Note: the PDK is modified. The flow below ran on IHP SG13G2 with a modified .lib file, in which the cells' delays, pin capacitances and power were randomly rescaled. The results are therefore not those of the original IHP SG13G2. The other PDK files (.lef, .gds, wire RC) are unchanged.

===== config.mk =====
export PLATFORM = ihp-sg13g2
export DESIGN_NAME = binary_run_encoder
export DESIGN_NICKNAME = d
export VERILOG_FILES = /design/src/rtl/binary_run_encoder.sv
export SDC_FILE = /design/constraint.sdc
export NUM_CORES = 1
export LEC_CHECK = 0
export BUFFER_PORTS_ARGS = -buffer_cell sg13g2_buf_2
export CAP_MARGIN = 15
export CELL_PAD_IN_SITES_DETAIL_PLACEMENT = 1
export CELL_PAD_IN_SITES_GLOBAL_PLACEMENT = 1
export CORE_ASPECT_RATIO = 1.25
export CORE_MARGIN = 24
export CORE_UTILIZATION = 40
export CTS_BUF_LIST = sg13g2_buf_2
export CTS_CLUSTER_DIAMETER = 80
export CTS_CLUSTER_SIZE = 7
export DETAILED_ROUTE_END_ITERATION = 16
export LIB_FILES = /design/modified/sg13g2_stdcell_typ_1p20V_25C.lib
export PLACE_DENSITY_LB_ADDON = 0.1
export REMOVE_ABC_BUFFERS = 1
export SLEW_MARGIN = 20
export SYNTH_ARGS = -nofsm -noshare
export SYNTH_HDL_FRONTEND = slang
export SYNTH_SLANG_ARGS = --single-unit

===== constraint.sdc =====
create_clock -name clk -period 4.91 [get_ports clk]
set_clock_uncertainty 0.05 [all_clocks]
set_input_delay 0.7365 -clock clk [delete_from_list [all_inputs] [get_ports clk]]
set_output_delay 0.7365 -clock clk [all_outputs]
set_load 0.03 [all_outputs]

===== src/rtl/binary_run_encoder.sv =====
// Run-length encoder for binarized pixel lines: emits (colour, length, last) tokens
// through a show-ahead FIFO. Tokens that do not fit are dropped and flagged.
module binary_run_encoder #(
  parameter int unsigned IMG_WIDTH  = 640,
  parameter int unsigned LEN_W      = 10,
  parameter int unsigned FIFO_DEPTH = 8
) (
  input  logic             clk,
  input  logic             rst,
  input  logic [11:0]      pixel_binary,
  input  logic             pixel_valid,
  input  logic             line_end,
  output logic             run_valid,
  input  logic             run_ready,
  output logic             run_color,
  output logic [LEN_W-1:0] run_length,
  output logic             run_last,
  output logic             overflow
);

  localparam int unsigned UnusedImgWidth = IMG_WIDTH;
  localparam int unsigned PtrW = $clog2(FIFO_DEPTH);
  localparam int unsigned CntW = PtrW + 1;
  localparam int unsigned TokW = LEN_W + 2;

  localparam logic [LEN_W-1:0] LenOne = LEN_W'(1);
  localparam logic [LEN_W-1:0] LenMax = '1;

  typedef enum logic [0:0] {StIdle, StRun} state_e;

  state_e            state_q, state_d;
  logic              cur_color_q, cur_color_d;
  logic [LEN_W-1:0]  cur_len_q, cur_len_d;
  logic              overflow_q, overflow_d;

  logic [TokW-1:0]   mem_q [FIFO_DEPTH];
  logic [TokW-1:0]   mem_d [FIFO_DEPTH];
  logic [PtrW-1:0]   wr_ptr_q, wr_ptr_d;
  logic [PtrW-1:0]   rd_ptr_q, rd_ptr_d;
  logic [CntW-1:0]   count_q, count_d;

  logic              pix_color;
  logic              unused_pixel_bits;
  logic              push0, push1;
  logic [TokW-1:0]   tok0, tok1;
  logic              pop, acc0, acc1;
  logic [CntW:0]     space;
  logic [TokW-1:0]   head;

  assign pix_color         = pixel_binary[11];
  assign unused_pixel_bits = ^pixel_binary[10:0];

  // Run tracker: decides which tokens close on this pixel, independent of FIFO space.
  always_comb begin
    state_d     = state_q;
    cur_color_d = cur_color_q;
    cur_len_d   = cur_len_q;
    push0       = 1'b0;
    push1       = 1'b0;
    tok0        = '0;
    tok1        = '0;
    if (pixel_valid) begin
      unique case (state_q)
        StIdle: begin
          if (line_end) begin
            push0 = 1'b1;
            tok0  = {pix_color, LenOne, 1'b1};
          end else begin
            state_d     = StRun;
            cur_color_d = pix_color;
            cur_len_d   = LenOne;
          end
        end
        StRun: begin
          if ((pix_color != cur_color_q) || (cur_len_q == LenMax)) begin
            push0 = 1'b1;
            tok0  = {cur_color_q, cur_len_q, 1'b0};
            if (line_end) begin
              push1   = 1'b1;
              tok1    = {pix_color, LenOne, 1'b1};
              state_d = StIdle;
            end else begin
              cur_color_d = pix_color;
              cur_len_d   = LenOne;
            end
          end else if (line_end) begin
            push0   = 1'b1;
            tok0    = {pix_color, cur_len_q + LenOne, 1'b1};
            state_d = StIdle;
          end else begin
            cur_len_d = cur_len_q + LenOne;
          end
        end
        default: state_d = StIdle;
      endcase
    end
  end

  // A same-cycle pop frees one slot for the incoming pushes.
  always_comb begin
    pop   = run_valid & run_ready;
    space = (CntW + 1)'(FIFO_DEPTH) - {1'b0, count_q} + {{CntW{1'b0}}, pop};
    acc0  = push0 & (space != '0);
    acc1  = push1 & (space >= (CntW + 1)'(2));

    mem_d = mem_q;
    if (acc0) mem_d[wr_ptr_q] = tok0;
    if (acc1) mem_d[wr_ptr_q + PtrW'(1)] = tok1;

    wr_ptr_d   = wr_ptr_q + PtrW'(acc0) + PtrW'(acc1);
    rd_ptr_d   = rd_ptr_q + PtrW'(pop);
    count_d    = count_q + CntW'(acc0) + CntW'(acc1) - CntW'(pop);
    overflow_d = overflow_q | (push0 & ~acc0) | (push1 & ~acc1);
  end

  always_ff @(posedge clk) begin
    if (rst) begin
      state_q     <= StIdle;
      cur_color_q <= 1'b0;
      cur_len_q   <= '0;
      overflow_q  <= 1'b0;
      wr_ptr_q    <= '0;
      rd_ptr_q    <= '0;
      count_q     <= '0;
    end else begin
      state_q     <= state_d;
      cur_color_q <= cur_color_d;
      cur_len_q   <= cur_len_d;
      overflow_q  <= overflow_d;
      wr_ptr_q    <= wr_ptr_d;
      rd_ptr_q    <= rd_ptr_d;
      count_q     <= count_d;
    end
  end

  // Storage needs no reset: the head is masked whenever the FIFO is empty.
  always_ff @(posedge clk) begin
    mem_q <= mem_d;
  end

  always_comb begin
    head       = mem_q[rd_ptr_q];
    run_valid  = (count_q != '0);
    run_color  = run_valid ? head[TokW-1]  : 1'b0;
    run_length = run_valid ? head[LEN_W:1] : '0;
    run_last   = run_valid ? head[0]       : 1'b0;
    overflow   = overflow_q;
  end

endmodule

===== ihp-sg13g2_excerpts/config.mk =====
# Some lines of ihp-sg13g2/config.mk
# The design's config.mk overrides what is set with ?=.
export DONT_USE_CELLS += \
sg13g2_lgcp_1 \
sg13g2_sighold \
sg13g2_slgcp_1 \
sg13g2_dfrbp_2
export CORE_MARGIN ?= 17.5
export PLACE_DENSITY ?= 0.65
export MIN_ROUTING_LAYER    ?= Metal2
export MAX_ROUTING_LAYER    ?= Metal5

===== ihp-sg13g2_excerpts/tech.lef =====
# Some lines of ihp-sg13g2/lef/sg13g2_tech.lef
LAYER Metal1
  TYPE ROUTING ;
  DIRECTION HORIZONTAL ;
  PITCH 0.42 ;
  WIDTH 0.16 ;
END Metal1
LAYER Metal2
  TYPE ROUTING ;
  DIRECTION VERTICAL ;
  PITCH 0.48 ;
  WIDTH 0.20 ;
END Metal2
LAYER Metal3
  TYPE ROUTING ;
  DIRECTION HORIZONTAL ;
  PITCH 0.42 ;
  WIDTH 0.20 ;
END Metal3
LAYER Metal4
  TYPE ROUTING ;
  DIRECTION VERTICAL ;
  PITCH 0.48 ;
  WIDTH 0.20 ;
END Metal4
LAYER Metal5
  TYPE ROUTING ;
  DIRECTION HORIZONTAL ;
  PITCH 0.42 ;
  WIDTH 0.20 ;
END Metal5
# Some lines of ihp-sg13g2/lef/sg13g2_stdcell.lef
SITE CoreSite
  CLASS CORE ;
  SIZE 0.48 BY 3.78 ;
END CoreSite

===== ihp-sg13g2_excerpts/setRC.tcl =====
# Some lines of ihp-sg13g2/setRC.tcl
# Resistance in kohm and capacitance in pF, per um of wire. Final timing uses extracted values instead.
set_layer_rc -layer Metal2 -resistance 2.53519E-03 -capacitance 1.69121E-04
set_layer_rc -layer Metal3 -resistance 1.54329E-03 -capacitance 1.82832E-04
set_layer_rc -layer Metal4 -resistance 6.31424E-04 -capacitance 1.66454E-04
set_layer_rc -layer Metal5 -resistance 6.84051E-04 -capacitance 8.57431E-05
set_wire_rc -signal -resistance 2.07259E-03 -capacitance 1.73072E-04
set_wire_rc -clock -resistance 2.48603E-03 -capacitance 1.44812E-04

===== ihp-sg13g2_excerpts/modified/cells.lib =====
/* Modified .lib (not the original IHP SG13G2 values) */
/* An excerpt, not the whole library; the values are the modified ones that the flow read. It holds,
   for a selection of cell families, the type with the most total area after synthesis of run 1.
   Some cells of the worst setup path after synthesis of run 1 are included. Delay tables are given
   for some arcs of that path, cut to the rows and columns near its slews and loads. Of an arc's
   conditions, only those that set its delay on the path are kept. The other tables are samples, cut
   to their first index points. Everything else is left out. */
/* /design/modified/sg13g2_stdcell_typ_1p20V_25C.lib (modified) */
library (sg13g2_stdcell_typ_1p20V_25C) {
  delay_model : table_lookup;
  capacitive_load_unit (1,pf);
  leakage_power_unit : "1pW";
  time_unit : "1ns";
  voltage_unit : "1V";
  input_threshold_pct_fall : 50;
  input_threshold_pct_rise : 50;
  nom_voltage : 1.2;
  output_threshold_pct_fall : 50;
  output_threshold_pct_rise : 50;
  slew_lower_threshold_pct_fall : 20;
  slew_lower_threshold_pct_rise : 20;
  slew_upper_threshold_pct_fall : 80;
  slew_upper_threshold_pct_rise : 80;
  power_lut_template (POWER_7x7ds1) {
    variable_1 : input_transition_time;
    variable_2 : total_output_net_capacitance;
  }
  lu_table_template (TIMING_DELAY_7x7ds1) {
    variable_1 : input_net_transition;
    variable_2 : total_output_net_capacitance;
  }
  power_lut_template (passive_POWER_7x1ds1) {
    variable_1 : input_transition_time;
  }
  cell (sg13g2_a21oi_1) {
    area : 9.072;
    cell_leakage_power : 111.043;
    pin (Y) {
      direction : "output";
      function : "!((A1*A2)+B1)";
    }
    pin (A1) {
      direction : "input";
      capacitance : 0.00364684;
    }
    pin (A2) {
      direction : "input";
      capacitance : 0.00368988;
    }
    pin (B1) {
      direction : "input";
      capacitance : 0.00348273;
    }
  }
  cell (sg13g2_a221oi_1) {
    area : 14.5152;
    pin (Y) {
      direction : "output";
      function : "!((A1*A2)+(B1*B2)+C1)";
      timing () {
        related_pin : "A1";
        timing_sense : negative_unate;
        timing_type : combinational;
        when : "(A2 * B1 * !B2 * !C1)";
        cell_rise (TIMING_DELAY_7x7ds1) {
          index_1 ("0.0186, 0.0966");
          index_2 ("0.001, 0.0234, 0.039");
          values ( \
            "0.10145, 0.291982, 0.422675", \
            "0.12838, 0.32091, 0.451927" \
          );
        }
      }
    }
    pin (A1) {
      direction : "input";
      capacitance : 0.00358953;
    }
    pin (A2) {
      direction : "input";
      capacitance : 0.00363299;
    }
    pin (B1) {
      direction : "input";
      capacitance : 0.00353868;
    }
    pin (B2) {
      direction : "input";
      capacitance : 0.00365491;
    }
    pin (C1) {
      direction : "input";
      capacitance : 0.00345564;
    }
  }
  cell (sg13g2_and2_1) {
    area : 9.072;
    cell_leakage_power : 156.875;
    pin (X) {
      direction : "output";
      function : "(A*B)";
      timing () {
        related_pin : "B";
        timing_sense : positive_unate;
        timing_type : combinational;
        cell_rise (TIMING_DELAY_7x7ds1) {
          index_1 ("0.0186, 0.0966");
          index_2 ("0.001, 0.0234");
          values ( \
            "0.0878719, 0.173237", \
            "0.12621, 0.212553" \
          );
        }
      }
    }
    pin (A) {
      direction : "input";
      capacitance : 0.0020849;
    }
    pin (B) {
      direction : "input";
      capacitance : 0.00207962;
    }
  }
  cell (sg13g2_buf_1) {
    area : 7.2576;
    cell_leakage_power : 124.658;
    pin (X) {
      direction : "output";
      function : "A";
    }
    pin (A) {
      direction : "input";
      capacitance : 0.00248973;
    }
  }
  cell (sg13g2_buf_2) {
    area : 9.072;
    pin (X) {
      direction : "output";
      function : "A";
      timing () {
        related_pin : "A";
        timing_sense : positive_unate;
        timing_type : combinational;
        cell_rise (TIMING_DELAY_7x7ds1) {
          index_1 ("0.0186, 0.0966, 0.174");
          index_2 ("0.001, 0.0468");
          values ( \
            "0.056629, 0.127464", \
            "0.0944435, 0.16637", \
            "0.11891, 0.192333" \
          );
        }
      }
    }
    pin (A) {
      direction : "input";
      capacitance : 0.00288119;
    }
  }
  cell (sg13g2_buf_4) {
    area : 14.5152;
    pin (X) {
      direction : "output";
      function : "A";
      timing () {
        related_pin : "A";
        timing_sense : positive_unate;
        timing_type : combinational;
        cell_rise (TIMING_DELAY_7x7ds1) {
          index_1 ("0.0186, 0.0966, 0.174, 0.3294");
          index_2 ("0.001, 0.0936");
          values ( \
            "0.0715713, 0.147937", \
            "0.113688, 0.191248", \
            "0.14349, 0.223547", \
            "0.187876, 0.273353" \
          );
        }
        cell_fall (TIMING_DELAY_7x7ds1) {
          index_1 ("0.0186, 0.0966, 0.174, 0.3294");
          index_2 ("0.001, 0.0936, 0.156");
          values ( \
            "0.063069, 0.127912, 0.16368", \
            "0.100844, 0.166706, 0.202631", \
            "0.12577, 0.193739, 0.229633", \
            "0.16124, 0.234102, 0.270119" \
          );
        }
      }
    }
    pin (A) {
      direction : "input";
      capacitance : 0.00407237;
    }
  }
  cell (sg13g2_dfrbpq_1) {
    area : 48.9888;
    cell_leakage_power : 791.3;
    pin (Q) {
      direction : "output";
      function : "IQ";
      timing () {
        related_pin : "CLK";
        timing_sense : non_unate;
        timing_type : rising_edge;
        cell_rise (TIMING_DELAY_7x7ds1) {
          index_1 ("0.0186, 0.0966, 0.174");
          index_2 ("0.001, 0.0234, 0.039");
          values ( \
            "0.161001, 0.228203, 0.272818", \
            "0.199699, 0.267493, 0.312228", \
            "0.226139, 0.293807, 0.338531" \
          );
        }
      }
    }
    pin (CLK) {
      direction : "input";
      capacitance : 0.00329592;
      internal_power () {
        rise_power (passive_POWER_7x1ds1) {
          index_1 ("0.0186, 0.0966, 0.174");
          values ( \
            "0.0149132, 0.0143917, 0.0144273" \
          );
        }
      }
    }
    pin (D) {
      direction : "input";
      capacitance : 0.00168935;
    }
    pin (RESET_B) {
      direction : "input";
      capacitance : 0.00605313;
    }
    ff (IQ,IQN) {
      clear : "RESET_B'";
      clocked_on : "CLK";
      next_state : "D";
    }
  }
  cell (sg13g2_inv_1) {
    area : 5.4432;
    cell_leakage_power : 79.384;
    pin (Y) {
      direction : "output";
      function : "!(A)";
      timing () {
        related_pin : "A";
        timing_sense : negative_unate;
        timing_type : combinational;
        cell_rise (TIMING_DELAY_7x7ds1) {
          index_1 ("0.0186, 0.0966, 0.174");
          index_2 ("0.001, 0.0234, 0.039");
          values ( \
            "0.0271454, 0.112064, 0.169141", \
            "0.0525801, 0.16814, 0.227491", \
            "0.0652863, 0.21256, 0.278833" \
          );
        }
      }
    }
    pin (A) {
      direction : "input";
      capacitance : 0.00255203;
    }
  }
  cell (sg13g2_mux4_1) {
    area : 38.1024;
    cell_leakage_power : 427.777;
    pin (X) {
      direction : "output";
      function : "(A0*(!S0*!S1))+(A1*(S0*!S1))+(A2*(!S0*S1))+(A3*(S0*S1))";
      timing () {
        related_pin : "A0";
        timing_sense : positive_unate;
        timing_type : combinational;
        cell_rise (TIMING_DELAY_7x7ds1) {
          index_1 ("0.0186, 0.0966");
          index_2 ("0.001, 0.0234, 0.039");
          values ( \
            "0.118244, 0.186771, 0.225442", \
            "0.146584, 0.215226, 0.253912" \
          );
        }
      }
      internal_power () {
        related_pin : "S1";
        rise_power (POWER_7x7ds1) {
          index_1 ("0.0186, 0.0966");
          index_2 ("0.001, 0.0234");
          values ( \
            "0.00580045, 0.00603382", \
            "0.0060293, 0.00631197" \
          );
        }
      }
    }
    pin (A0) {
      direction : "input";
      capacitance : 0.00225374;
    }
    pin (A1) {
      direction : "input";
      capacitance : 0.00223539;
    }
    pin (A2) {
      direction : "input";
      capacitance : 0.00225265;
    }
    pin (A3) {
      direction : "input";
      capacitance : 0.00230268;
    }
    pin (S0) {
      direction : "input";
      capacitance : 0.00668151;
    }
    pin (S1) {
      direction : "input";
      capacitance : 0.00406462;
    }
  }
  cell (sg13g2_nand2_1) {
    area : 7.2576;
    cell_leakage_power : 91.8075;
    pin (Y) {
      direction : "output";
      function : "!(A*B)";
      internal_power () {
        related_pin : "B";
        rise_power (POWER_7x7ds1) {
          index_1 ("0.0186, 0.0966");
          index_2 ("0.001, 0.0234");
          values ( \
            "0.00274295, 0.00295042", \
            "0.00252844, 0.002759" \
          );
        }
      }
    }
    pin (A) {
      direction : "input";
      capacitance : 0.00277049;
    }
    pin (B) {
      direction : "input";
      capacitance : 0.002859;
    }
  }
  cell (sg13g2_nand4_1) {
    area : 10.8864;
    pin (Y) {
      direction : "output";
      function : "!(A*B*C*D)";
      timing () {
        related_pin : "A";
        timing_sense : negative_unate;
        timing_type : combinational;
        cell_fall (TIMING_DELAY_7x7ds1) {
          index_1 ("0.0186, 0.0966");
          index_2 ("0.001, 0.0234");
          values ( \
            "0.0725706, 0.299987", \
            "0.10577, 0.342266" \
          );
        }
      }
    }
    pin (A) {
      direction : "input";
      capacitance : 0.00275619;
    }
    pin (B) {
      direction : "input";
      capacitance : 0.00288993;
    }
    pin (C) {
      direction : "input";
      capacitance : 0.00290791;
    }
    pin (D) {
      direction : "input";
      capacitance : 0.00287937;
    }
  }
  cell (sg13g2_nor2_1) {
    area : 7.2576;
    cell_leakage_power : 121.068;
    pin (Y) {
      direction : "output";
      function : "!(A+B)";
      timing () {
        related_pin : "A";
        timing_sense : negative_unate;
        timing_type : combinational;
        cell_rise (TIMING_DELAY_7x7ds1) {
          index_1 ("0.0186, 0.0966");
          index_2 ("0.001, 0.0234");
          values ( \
            "0.0360752, 0.148709", \
            "0.0564251, 0.175474" \
          );
        }
      }
    }
    pin (A) {
      direction : "input";
      capacitance : 0.00307109;
    }
    pin (B) {
      direction : "input";
      capacitance : 0.00294825;
    }
  }
  cell (sg13g2_o21ai_1) {
    area : 9.072;
    cell_leakage_power : 93.7136;
    pin (Y) {
      direction : "output";
      function : "!((A1+A2)*B1)";
      timing () {
        related_pin : "A2";
        timing_sense : negative_unate;
        timing_type : combinational;
        cell_fall (TIMING_DELAY_7x7ds1) {
          index_1 ("0.0186, 0.0966");
          index_2 ("0.001, 0.0234, 0.039");
          values ( \
            "0.042075, 0.14303, 0.21171", \
            "0.0669452, 0.180553, 0.25012" \
          );
        }
      }
    }
    pin (A1) {
      direction : "input";
      capacitance : 0.00300068;
    }
    pin (A2) {
      direction : "input";
      capacitance : 0.00297313;
    }
    pin (B1) {
      direction : "input";
      capacitance : 0.00285657;
    }
  }
  cell (sg13g2_or3_1) {
    area : 12.7008;
    cell_leakage_power : 112.169;
    pin (X) {
      direction : "output";
      function : "(A+B+C)";
      timing () {
        related_pin : "A";
        timing_sense : positive_unate;
        timing_type : combinational;
        cell_rise (TIMING_DELAY_7x7ds1) {
          index_1 ("0.0186, 0.0966");
          index_2 ("0.001, 0.0234");
          values ( \
            "0.0690753, 0.141451", \
            "0.112823, 0.18562" \
          );
        }
      }
    }
    pin (A) {
      direction : "input";
      capacitance : 0.00228292;
    }
    pin (B) {
      direction : "input";
      capacitance : 0.00222431;
    }
    pin (C) {
      direction : "input";
      capacitance : 0.00211471;
    }
  }
  cell (sg13g2_tiehi) {
    area : 7.2576;
    cell_leakage_power : 62.7114;
    pin (L_HI) {
      direction : "output";
      function : "1";
    }
  }
  cell (sg13g2_xnor2_1) {
    area : 14.5152;
    cell_leakage_power : 155.814;
    pin (Y) {
      direction : "output";
      function : "!(A^B)";
      timing () {
        related_pin : "A";
        timing_sense : non_unate;
        timing_type : combinational;
        cell_rise (TIMING_DELAY_7x7ds1) {
          index_1 ("0.0186, 0.0966, 0.174");
          index_2 ("0.001, 0.0234, 0.039");
          values ( \
            "0.0641874, 0.21997, 0.326089", \
            "0.0966866, 0.257928, 0.364477", \
            "0.116876, 0.290713, 0.398183" \
          );
        }
      }
    }
    pin (A) {
      direction : "input";
      capacitance : 0.00562179;
    }
    pin (B) {
      direction : "input";
      capacitance : 0.00508831;
    }
  }
}

(results with the modified .lib)
### Cells and area after synthesis of run 1, for the excerpt's cell types

Cells by type:

| cell type | number | area of all instances (um^2) |
|---|---|---|
| dfrbpq_1 | 119 | 5829.7 |
| mux4_1 | 24 | 914.5 |
| nand2_1 | 106 | 769.3 |
| o21ai_1 | 72 | 653.2 |
| nor2_1 | 86 | 624.2 |
| a21oi_1 | 59 | 535.2 |
| buf_1 | 35 | 254.0 |
| buf_4 | 14 | 203.2 |
| buf_2 | 19 | 172.4 |
| a221oi_1 | 11 | 159.7 |
| inv_1 | 16 | 87.1 |
| and2_1 | 9 | 81.6 |
| xnor2_1 | 5 | 72.6 |
| or3_1 | 5 | 63.5 |
| nand4_1 | 5 | 54.4 |
| tiehi | 1 | 7.3 |
| types not in the excerpt (20) | 177 | 2049.7 |
| total | 763 | 12531.5 |

### Slew, load and delay along the worst setup path after synthesis of run 1

OpenSTA, ideal clock, no wires.

| start of the path | value |
|---|---|
| path type | input -> register |
| input arrival | 0.7365 ns |

Arc by arc:

| cell type | timing arc | transitions | input slew (ns) | fanout | output load (pF) | cell delay (ns) | arrival at the output (ns) |
|---|---|---|---|---|---|---|---|
| buf_2 | A -> X | rise -> rise | 0.0000 | 8 | 0.0232 | 0.0818 | 0.8183 |
| and2_1 | B -> X | rise -> rise | 0.0581 | 1 | 0.0029 | 0.1147 | 0.9330 |
| buf_2 | A -> X | rise -> rise | 0.0340 | 6 | 0.0184 | 0.0910 | 1.0240 |
| nand4_1 | A -> Y | rise -> fall | 0.0497 | 2 | 0.0075 | 0.1526 | 1.1766 |
| buf_4 | A -> X | fall -> fall | 0.1545 | 10 | 0.0340 | 0.1435 | 1.3200 |
| a221oi_1 | A1 -> Y | fall -> rise | 0.0453 | 1 | 0.0042 | 0.1384 | 1.4584 |
| buf_4 | A -> X | rise -> rise | 0.1180 | 9 | 0.0221 | 0.1398 | 1.5982 |
| and2_2 | B -> X | rise -> rise | 0.0435 | 1 | 0.0096 | 0.1386 | 1.7367 |
| buf_8 | A -> X | rise -> rise | 0.0503 | 4 | 0.0278 | 0.0826 | 1.8193 |
| buf_16 | A -> X | rise -> rise | 0.0290 | 10 | 0.0346 | 0.0683 | 1.8876 |
| o21ai_1 | A2 -> Y | rise -> fall | 0.0233 | 1 | 0.0034 | 0.0544 | 1.9421 |
| a21oi_1 | B1 -> Y | fall -> rise | 0.0448 | 1 | 0.0017 | 0.0546 | 1.9967 |

| end of the path | value |
|---|---|
| arrival | 1.9967 ns |
| data required time | 4.7292 ns |
| setup slack | 2.7324 ns |

(results with the modified .lib)
==> results.md, run 1 <==
- Run status: finished, violations left
- Failing checks: fanout limit
- Clk Latency, worst-skew pair: 0.46 ns
- GR peak layer: Metal2
- TritonCTS Buffers: 49
- First-pass GRT wire length: 43900 um
- CP Capture Type: output port
- Delay of the slowest cell on the worst path: 0.37 ns
- Core Rows: 51
- Metal4 usage: 0.0428%
- Netlist cell types: 36
- Final worst slack: 2.07 ns
- TritonCTS Sinks: 119
- Area delta synth->final: 7.56%
- Syn avg cell area: 16.4 um^2
- Most numerous cell in the Yosys netlist: dfrbpq_1
- Ant diodes: 0
- Routed Antenna Nets: 0
- CTS Root Cell: buf_2
- Via density: 6.25
- Post-CTS setup buffer count: 0
- Metal2 GRT Util: 20.4%
- Top delay family on crit path: buffers and inverters
- # hold bufs at CTS: 0
- Total track usage: 7.62%
- HPWL Detailed: 21900 um
- GR Util Metal3: 11.0%
- DR WL/cell: 30.5 um
- Pin count of the biggest net entering global routing: 17
- Share of cells above drive strength 1: 9.23%
- Mapped Cells: 763
- Max FO, Critical Path: 8
- Synth top area cells: dfrbpq_1 (47%), mux4_1 (7.3%), nand2_1 (6.1%)
- Post-Syn Area: 0.0125 mm^2
- DP Cell Count: 874
- Core ar.: 0.0304 mm^2
- Min-Delay Path Class: register to register
- FF/Latch Area: 0.00583 mm^2
- Setup TNS: 0 ns
- Final cell count without fillers: 932
- Largest area contributor in the netlist: dfrbpq_1
- Synth cell count leaders: dfrbpq_1 (119), nand2_1 (106), nor2_1 (86), o21ai_1 (72), a21oi_1 (59)
- 1st-pass router iterations: 4
- Vias in the first global route: 6190
- Slowest cell on the critical path: buf_1
- Pins over their slew limit: 0
- Leak pwr: 1130 nW
- CTS max path bufs: 3
- Crit path DAT: 2.05 ns
- Worst Setup Start Kind: register
- Max-fanout violation count: 1
- Antenna violations before repair: 1
- Buffers on Ports: 19
- WHS: 0.266 ns
- Die outline width: 206 um
- Unrepaired setup endpoints after global routing: no
- Critical path, cell by cell: buf_1 -> buf_1 -> mux4_1 -> nand2_1 -> a21oi_1 -> buf_2
- Max VDD drop: 2.96 mV
- Pwr/cell area: 226 mW/mm^2
- Via Count: 5829
- Initial DRC Count: 284
- WP buf/inv: 3
- Max frequency: 353 MHz
- Die Y: 246 um
- Post-synth top area share: 46.5%
- MaxCap Viol Count: 0
- Required @ worst endpoint: 4.12 ns
- Final instance area: 0.0135 mm^2
- #FFs+latches synth: 119
- # setup viols final: 0
- CTS HTree Levels: 5
- Clock slew at reported path FFs: 0.06 ns
- Final Net Count: 942
- Min Tclk post-route: 2.84 ns
- Starting Density: 41.2%
- # DRC: 0
- Synth Flop Type: dfrbpq_1
- Filler cells: 2144
- Post-Place Worst Slack: 1.71 ns
- CP Class: register to output port
- Post-synthesis sequential area ratio: 46.5%
- Final hold violation count: 0
- CTS tree: built
- Transition time of the tightest slew-check pin: 0.675 ns
- Die area: 0.0507 mm^2
- Drt total wl: 28500 um
- Placed inst area: 0.0130 mm^2
- Synth warnings: 1
- Total gr overflow: 0
- GPL Wtd Cong: 0.478
- Cts repair resizes: 0
- I/O Pins: 31
- Max-slew headroom: 73.1%
- Final period util: 57.8%
- Tap cells: 0
- CP dominant cell by count: buf_1
- Multi-input gate area: 0.00561 mm^2
[sequential cells by signal (all words and copies together) (netlist names)]
name / cells
state_q: 1
wr_ptr_q: 3
rd_ptr_q: 3
cur_color_q: 1
cur_len_q: 10
count_q: 4
overflow: 1
mem_q: 96
[cell usage in the layout (no fill, tap or decap), types with 2 or more instances in the layout]
cell type and instances:
mux2_1 6, buf_1 54, xor2_1 4, nor2_2 2, buf_2 77, nand2b_1 21
nand4_1 5, tiehi 119, nor2_1 86, nor4_1 4, nor3_1 36, a21o_1 2
nand2_2 2, nand2_1 106, nand3_1 50, xnor2_1 5, and4_1 3, nand3b_1 6
a21oi_1 59, and2_2 4, mux4_1 24, or2_1 2, or3_1 5, inv_1 16
a22oi_1 14, a221oi_1 11, o21ai_1 72, and2_1 9, nor2b_1 6, dfrbpq_1 119
[final cells by class]
class / instances / area share [%]
inverters: 16 / 0.646
multi-input cells: 547 / 41.6
flip-flops and latches: 119 / 43.2
tie cells: 119 / 6.41
clock buffers: 58 / 3.90
repair buffers: 73 / 4.19
[logic make-up (layout without fill, tap and decap cells)]
logic type      Yosys count  count (layout)  synth area share, %
mux                      30              30                 8.17
simple gates            349             349                 23.3
other cells               1             119               0.0579
xor+xnor                  9               9                 1.04
flops                   119             119                 46.5
buf+inv                  96             147                 8.67
compound gates          159             159                 12.3
[per-layer routing]
layer   routed length [um]  vias up  share of wire [%]
Metal1                   -     2956                  -
Metal2               16200     2758                 57
Metal3               11400      111                 40
Metal4                 838        4                2.9
Metal5                   9        -              0.032
[per-stage QoR]
step	util [%]	power [W]
floorplan	-	0.00236
global placement	42.5	0.00249
detailed placement	42.5	0.00250
CTS	44.3	0.00305
global route	44.3	0.00315
finish	44.3	0.00304
[power breakdown]
part / switching [W] / total (W) / internal [W]
combinational: 0.000217 / 0.000423 / 0.000205
sequential: 0.0000570 / 0.00205 / 0.00199
clock: 0.000292 / 0.000572 / 0.000279
[worst min-delay path: stages, from the launching register on]
cell	delay (ns)
dfrbpq_1	0.20
nor2_1	0.05
nor3_1	0.03
[worst paths after layout]
check | depth (start not counted) | slack [ns] | startpoint | endpoint
worst max-delay path | 6 | 2.07 | rd_ptr_q[0]$_SDFF_PP0_ | run_length[3]
worst max register to register | 9 | 2.28 | cur_len_q[4]$_SDFFE_PP0P_ | mem_q[25]$_DFF_P_
worst min register to register | 2 | 0.27 | mem_q[75]$_DFF_P_ | mem_q[75]$_DFF_P_
worst min-delay path | 2 | 0.27 | mem_q[75]$_DFF_P_ | mem_q[75]$_DFF_P_
(Power assumes the default switching activity.)
==> run 2, diff against run 1 <==
==> constraint.sdc (replaced) <==
create_clock -name clk -period 2.4 [get_ports clk]
set_clock_uncertainty 0.05 [all_clocks]
set_input_delay 0.36 -clock clk [delete_from_list [all_inputs] [get_ports clk]]
set_output_delay 0.36 -clock clk [all_outputs]
set_load 0.03 [all_outputs]
(results with the modified .lib)
==> run 2 against run 1 <==
The flow still finishes with violations (fanout limit); power grew 110%; sequential share of layout area decreased by 1.4 points; register-to-register slack worse by 2.1 ns; final cell count up 4.6%; critical path depth grew 4; core utilization increased by 1.5 points; die area unchanged; critical endpoint is now mem_q[32]$_DFF_P_; largest cell class unchanged; largest power group unchanged; highest routed layer is now Metal4.
==> results.md, run 2 (synthesized netlist as in run 1, its figures left out) <==
- Run status: finished, violations left
- Failing checks: fanout limit
- Drt total wl: 28300 um (-0.58%)
- Most frequent cells in the layout: dfrbpq_1 (119), tiehi (119), nand2_1 (106)
- Buffers on Ports: 19 (unchanged)
- End of the worst register-to-register path: mem_q[32]$_DFF_P_
- Starting Density: 41.2% (unchanged)
- Max-fanout violation count: 1 (unchanged)
- Routed Antenna Nets: 0 (unchanged)
- MaxCap Viol Count: 0 (unchanged)
- Share of cells above drive strength 1: 11.6% (+2.4 points)
- Via Count: 5895 (+1.1%)
- CP Capture Type: register
- Reg2Reg Setup Slack: 0.23 ns (-2.05 ns)
- Die area: 0.0507 mm^2 (unchanged)
- # DRC: 0 (unchanged)
- I/O Pins: 31 (unchanged)
- Final instance area: 0.0139 mm^2 (+3.5%)
- TritonCTS Sinks: 119 (unchanged)
- Max FO, Critical Path: 8 (unchanged)
- Worst Hold End: mem_q[11]$_DFF_P_
- Antenna violations before repair: 0 (-1)
- Vias in the first global route: 6177 (-0.21%)
- # setup viols final: 0 (unchanged)
- 1st-pass router iterations: 4 (unchanged)
- GPL Wtd Cong: 0.482 (+0.84%)
- Reg with most FFs: mem_q
- Core ar.: 0.0304 mm^2 (unchanged)
- Max-slew headroom: 77.6% (+4.5 points)
- Final cell count without fillers: 975 (+4.6%)
- Max frequency: 460 MHz
- Min Tclk post-route: 2.17 ns
- Die Y: 246 um (unchanged)
- CTS Root Cell: buf_2
- HPWL Detailed: 22400 um (+2.5%)
- Post-Place Worst Slack: 0.204 ns (-1.51 ns)
- Tap cells: 0 (unchanged)
- Total track usage: 7.58% (-0.038 points)
- CTS max path bufs: 3 (unchanged)
- Pin count of the biggest net entering global routing: 17 (unchanged)
- Clk Latency, worst-skew pair: 0.47 ns (about the same)
- Max VDD drop: 2.49 mV (-16%)
- Hold Startpoint: pixel_binary[11]
- DP Cell Count: 916 (+4.8%)
- Final period util: 90.6%
- Placed inst area: 0.0134 mm^2 (+3.4%)
- WHS: 0.0677 ns (-0.198 ns)
- Pwr/cell area: 447 mW/mm^2 (+98%)
- Required @ worst endpoint: 2.69 ns (-1.43 ns)
- CP Class: register to register
- Setup TNS: 0 ns (unchanged)
- CTS tree: built
- DR WL/cell: 29.0 um (-5.0%)
- Total gr overflow: 0 (unchanged)
- Initial DRC Count: 273 (-3.9%)
- Transition time of the tightest slew-check pin: 0.561 ns (-0.114 ns)
- Final worst slack: 0.225 ns (-1.85 ns)
- Ant diodes: 0 (unchanged)
- Unrepaired setup endpoints after global routing: no
- Worst Setup Start Kind: register
- RR Startpoint: cur_len_q[1]$_SDFFE_PP0P_
- Final hold violation count: 0 (unchanged)
- Die outline width: 206 um (unchanged)
- Hold Path Depth: 2 (unchanged)
- Clock slew at reported path FFs: 0.07 ns (about the same)
- Leak pwr: 1100 nW (-2.9%)
- Final Net Count: 985 (+4.6%)
- Crit path DAT: 2.46 ns (+0.41 ns)
- Post-CTS setup buffer count: 0 (unchanged)
- Regs by FF count: mem_q (96), cur_len_q (10), count_q (4)
- First-pass GRT wire length: 44000 um (+0.31%)
- Core Rows: 51 (unchanged)
- Worst r2r path cells: 10 (+1)
- Min-Delay Path Class: primary input to register
- TritonCTS Buffers: 49 (unchanged)
- Max reg flops: 96 (unchanged)
- CTS HTree Levels: 5 (unchanged)
- Via density: 6.05 (-3.3%)
- Area delta synth->final: 11.3%
- Pins over their slew limit: 0 (unchanged)
## run 2: cell count changes in the layout (fill, tap and decap cells not counted), sizes merged
cell	before	now
buf	131	173
dlygate4sd3	0	1
## run 2: worst max path at each step
stage,from,endpoint,slack (ns),cells after the start
after floorplan,pixel_valid,mem_q[56]$_DFF_P_,-0.15,6
after detailed placement,pixel_valid,mem_q[32]$_DFF_P_,0.20,11
after global routing,rd_ptr_q[2]$_SDFF_PP0_,run_color,0.07,5
after CTS,count_q[1]$_SDFF_PP0_,run_color,0.16,5
final,cur_len_q[1]$_SDFFE_PP0P_,mem_q[32]$_DFF_P_,0.23,10
after global placement,pixel_valid,mem_q[44]$_DFF_P_,0.28,11
## run 2: layout make-up
cell class / instances / area [um^2]
multi-input combinational: 547 / 5620
tie: 119 / 864
sequential: 119 / 5830
inverter: 16 / 87.1
timing repair buffer: 116 / 1020
fill: 2166 / 16500
clock buffer: 58 / 526
## run 2: power by group
group	internal, W	total (W)	switching (W)
Combinational	0.000439	0.000888	0.000449
Clock	0.000572	0.00116	0.000589
Sequential	0.00408	0.00419	0.000114
## run 2: stage by stage
stage	total power, W	utilization (%)
after floorplan	0.00484	-
after global placement	0.00511	44.0
after detailed placement	0.00514	44.0
after CTS	0.00626	45.7
after global routing	0.00646	45.8
final	0.00624	45.8
## run 2: per-layer routing
metal   global-route usage, %  share of wire (%)  wire, um
Metal4                  0.137                2.5       704
Metal2                   20.5                 59     16600
Metal5                      0                  0         0
Metal3                   10.7                 39     11000
## run 2: worst max-delay path, cell delays in order (launching register included)
cell and delay (ns):
dfrbpq_1 0.29, and4_1 0.30, nand4_1 0.17, buf_1 0.21
a221oi_1 0.24, buf_4 0.19, buf_8 0.09, nand3_1 0.18
buf_4 0.17, nand3_1 0.07, nand2_1 0.08
## run 2: repair_timing
| item | 4_1_cts | 5_1_grt |
|---|---|---|
| resized for setup | 0 | 1 |
| endpoints found under the hold margin | 0 | 5 |
| hold buffers | 0 | 1 |
| setup endpoints to repair | 0 | 2 |
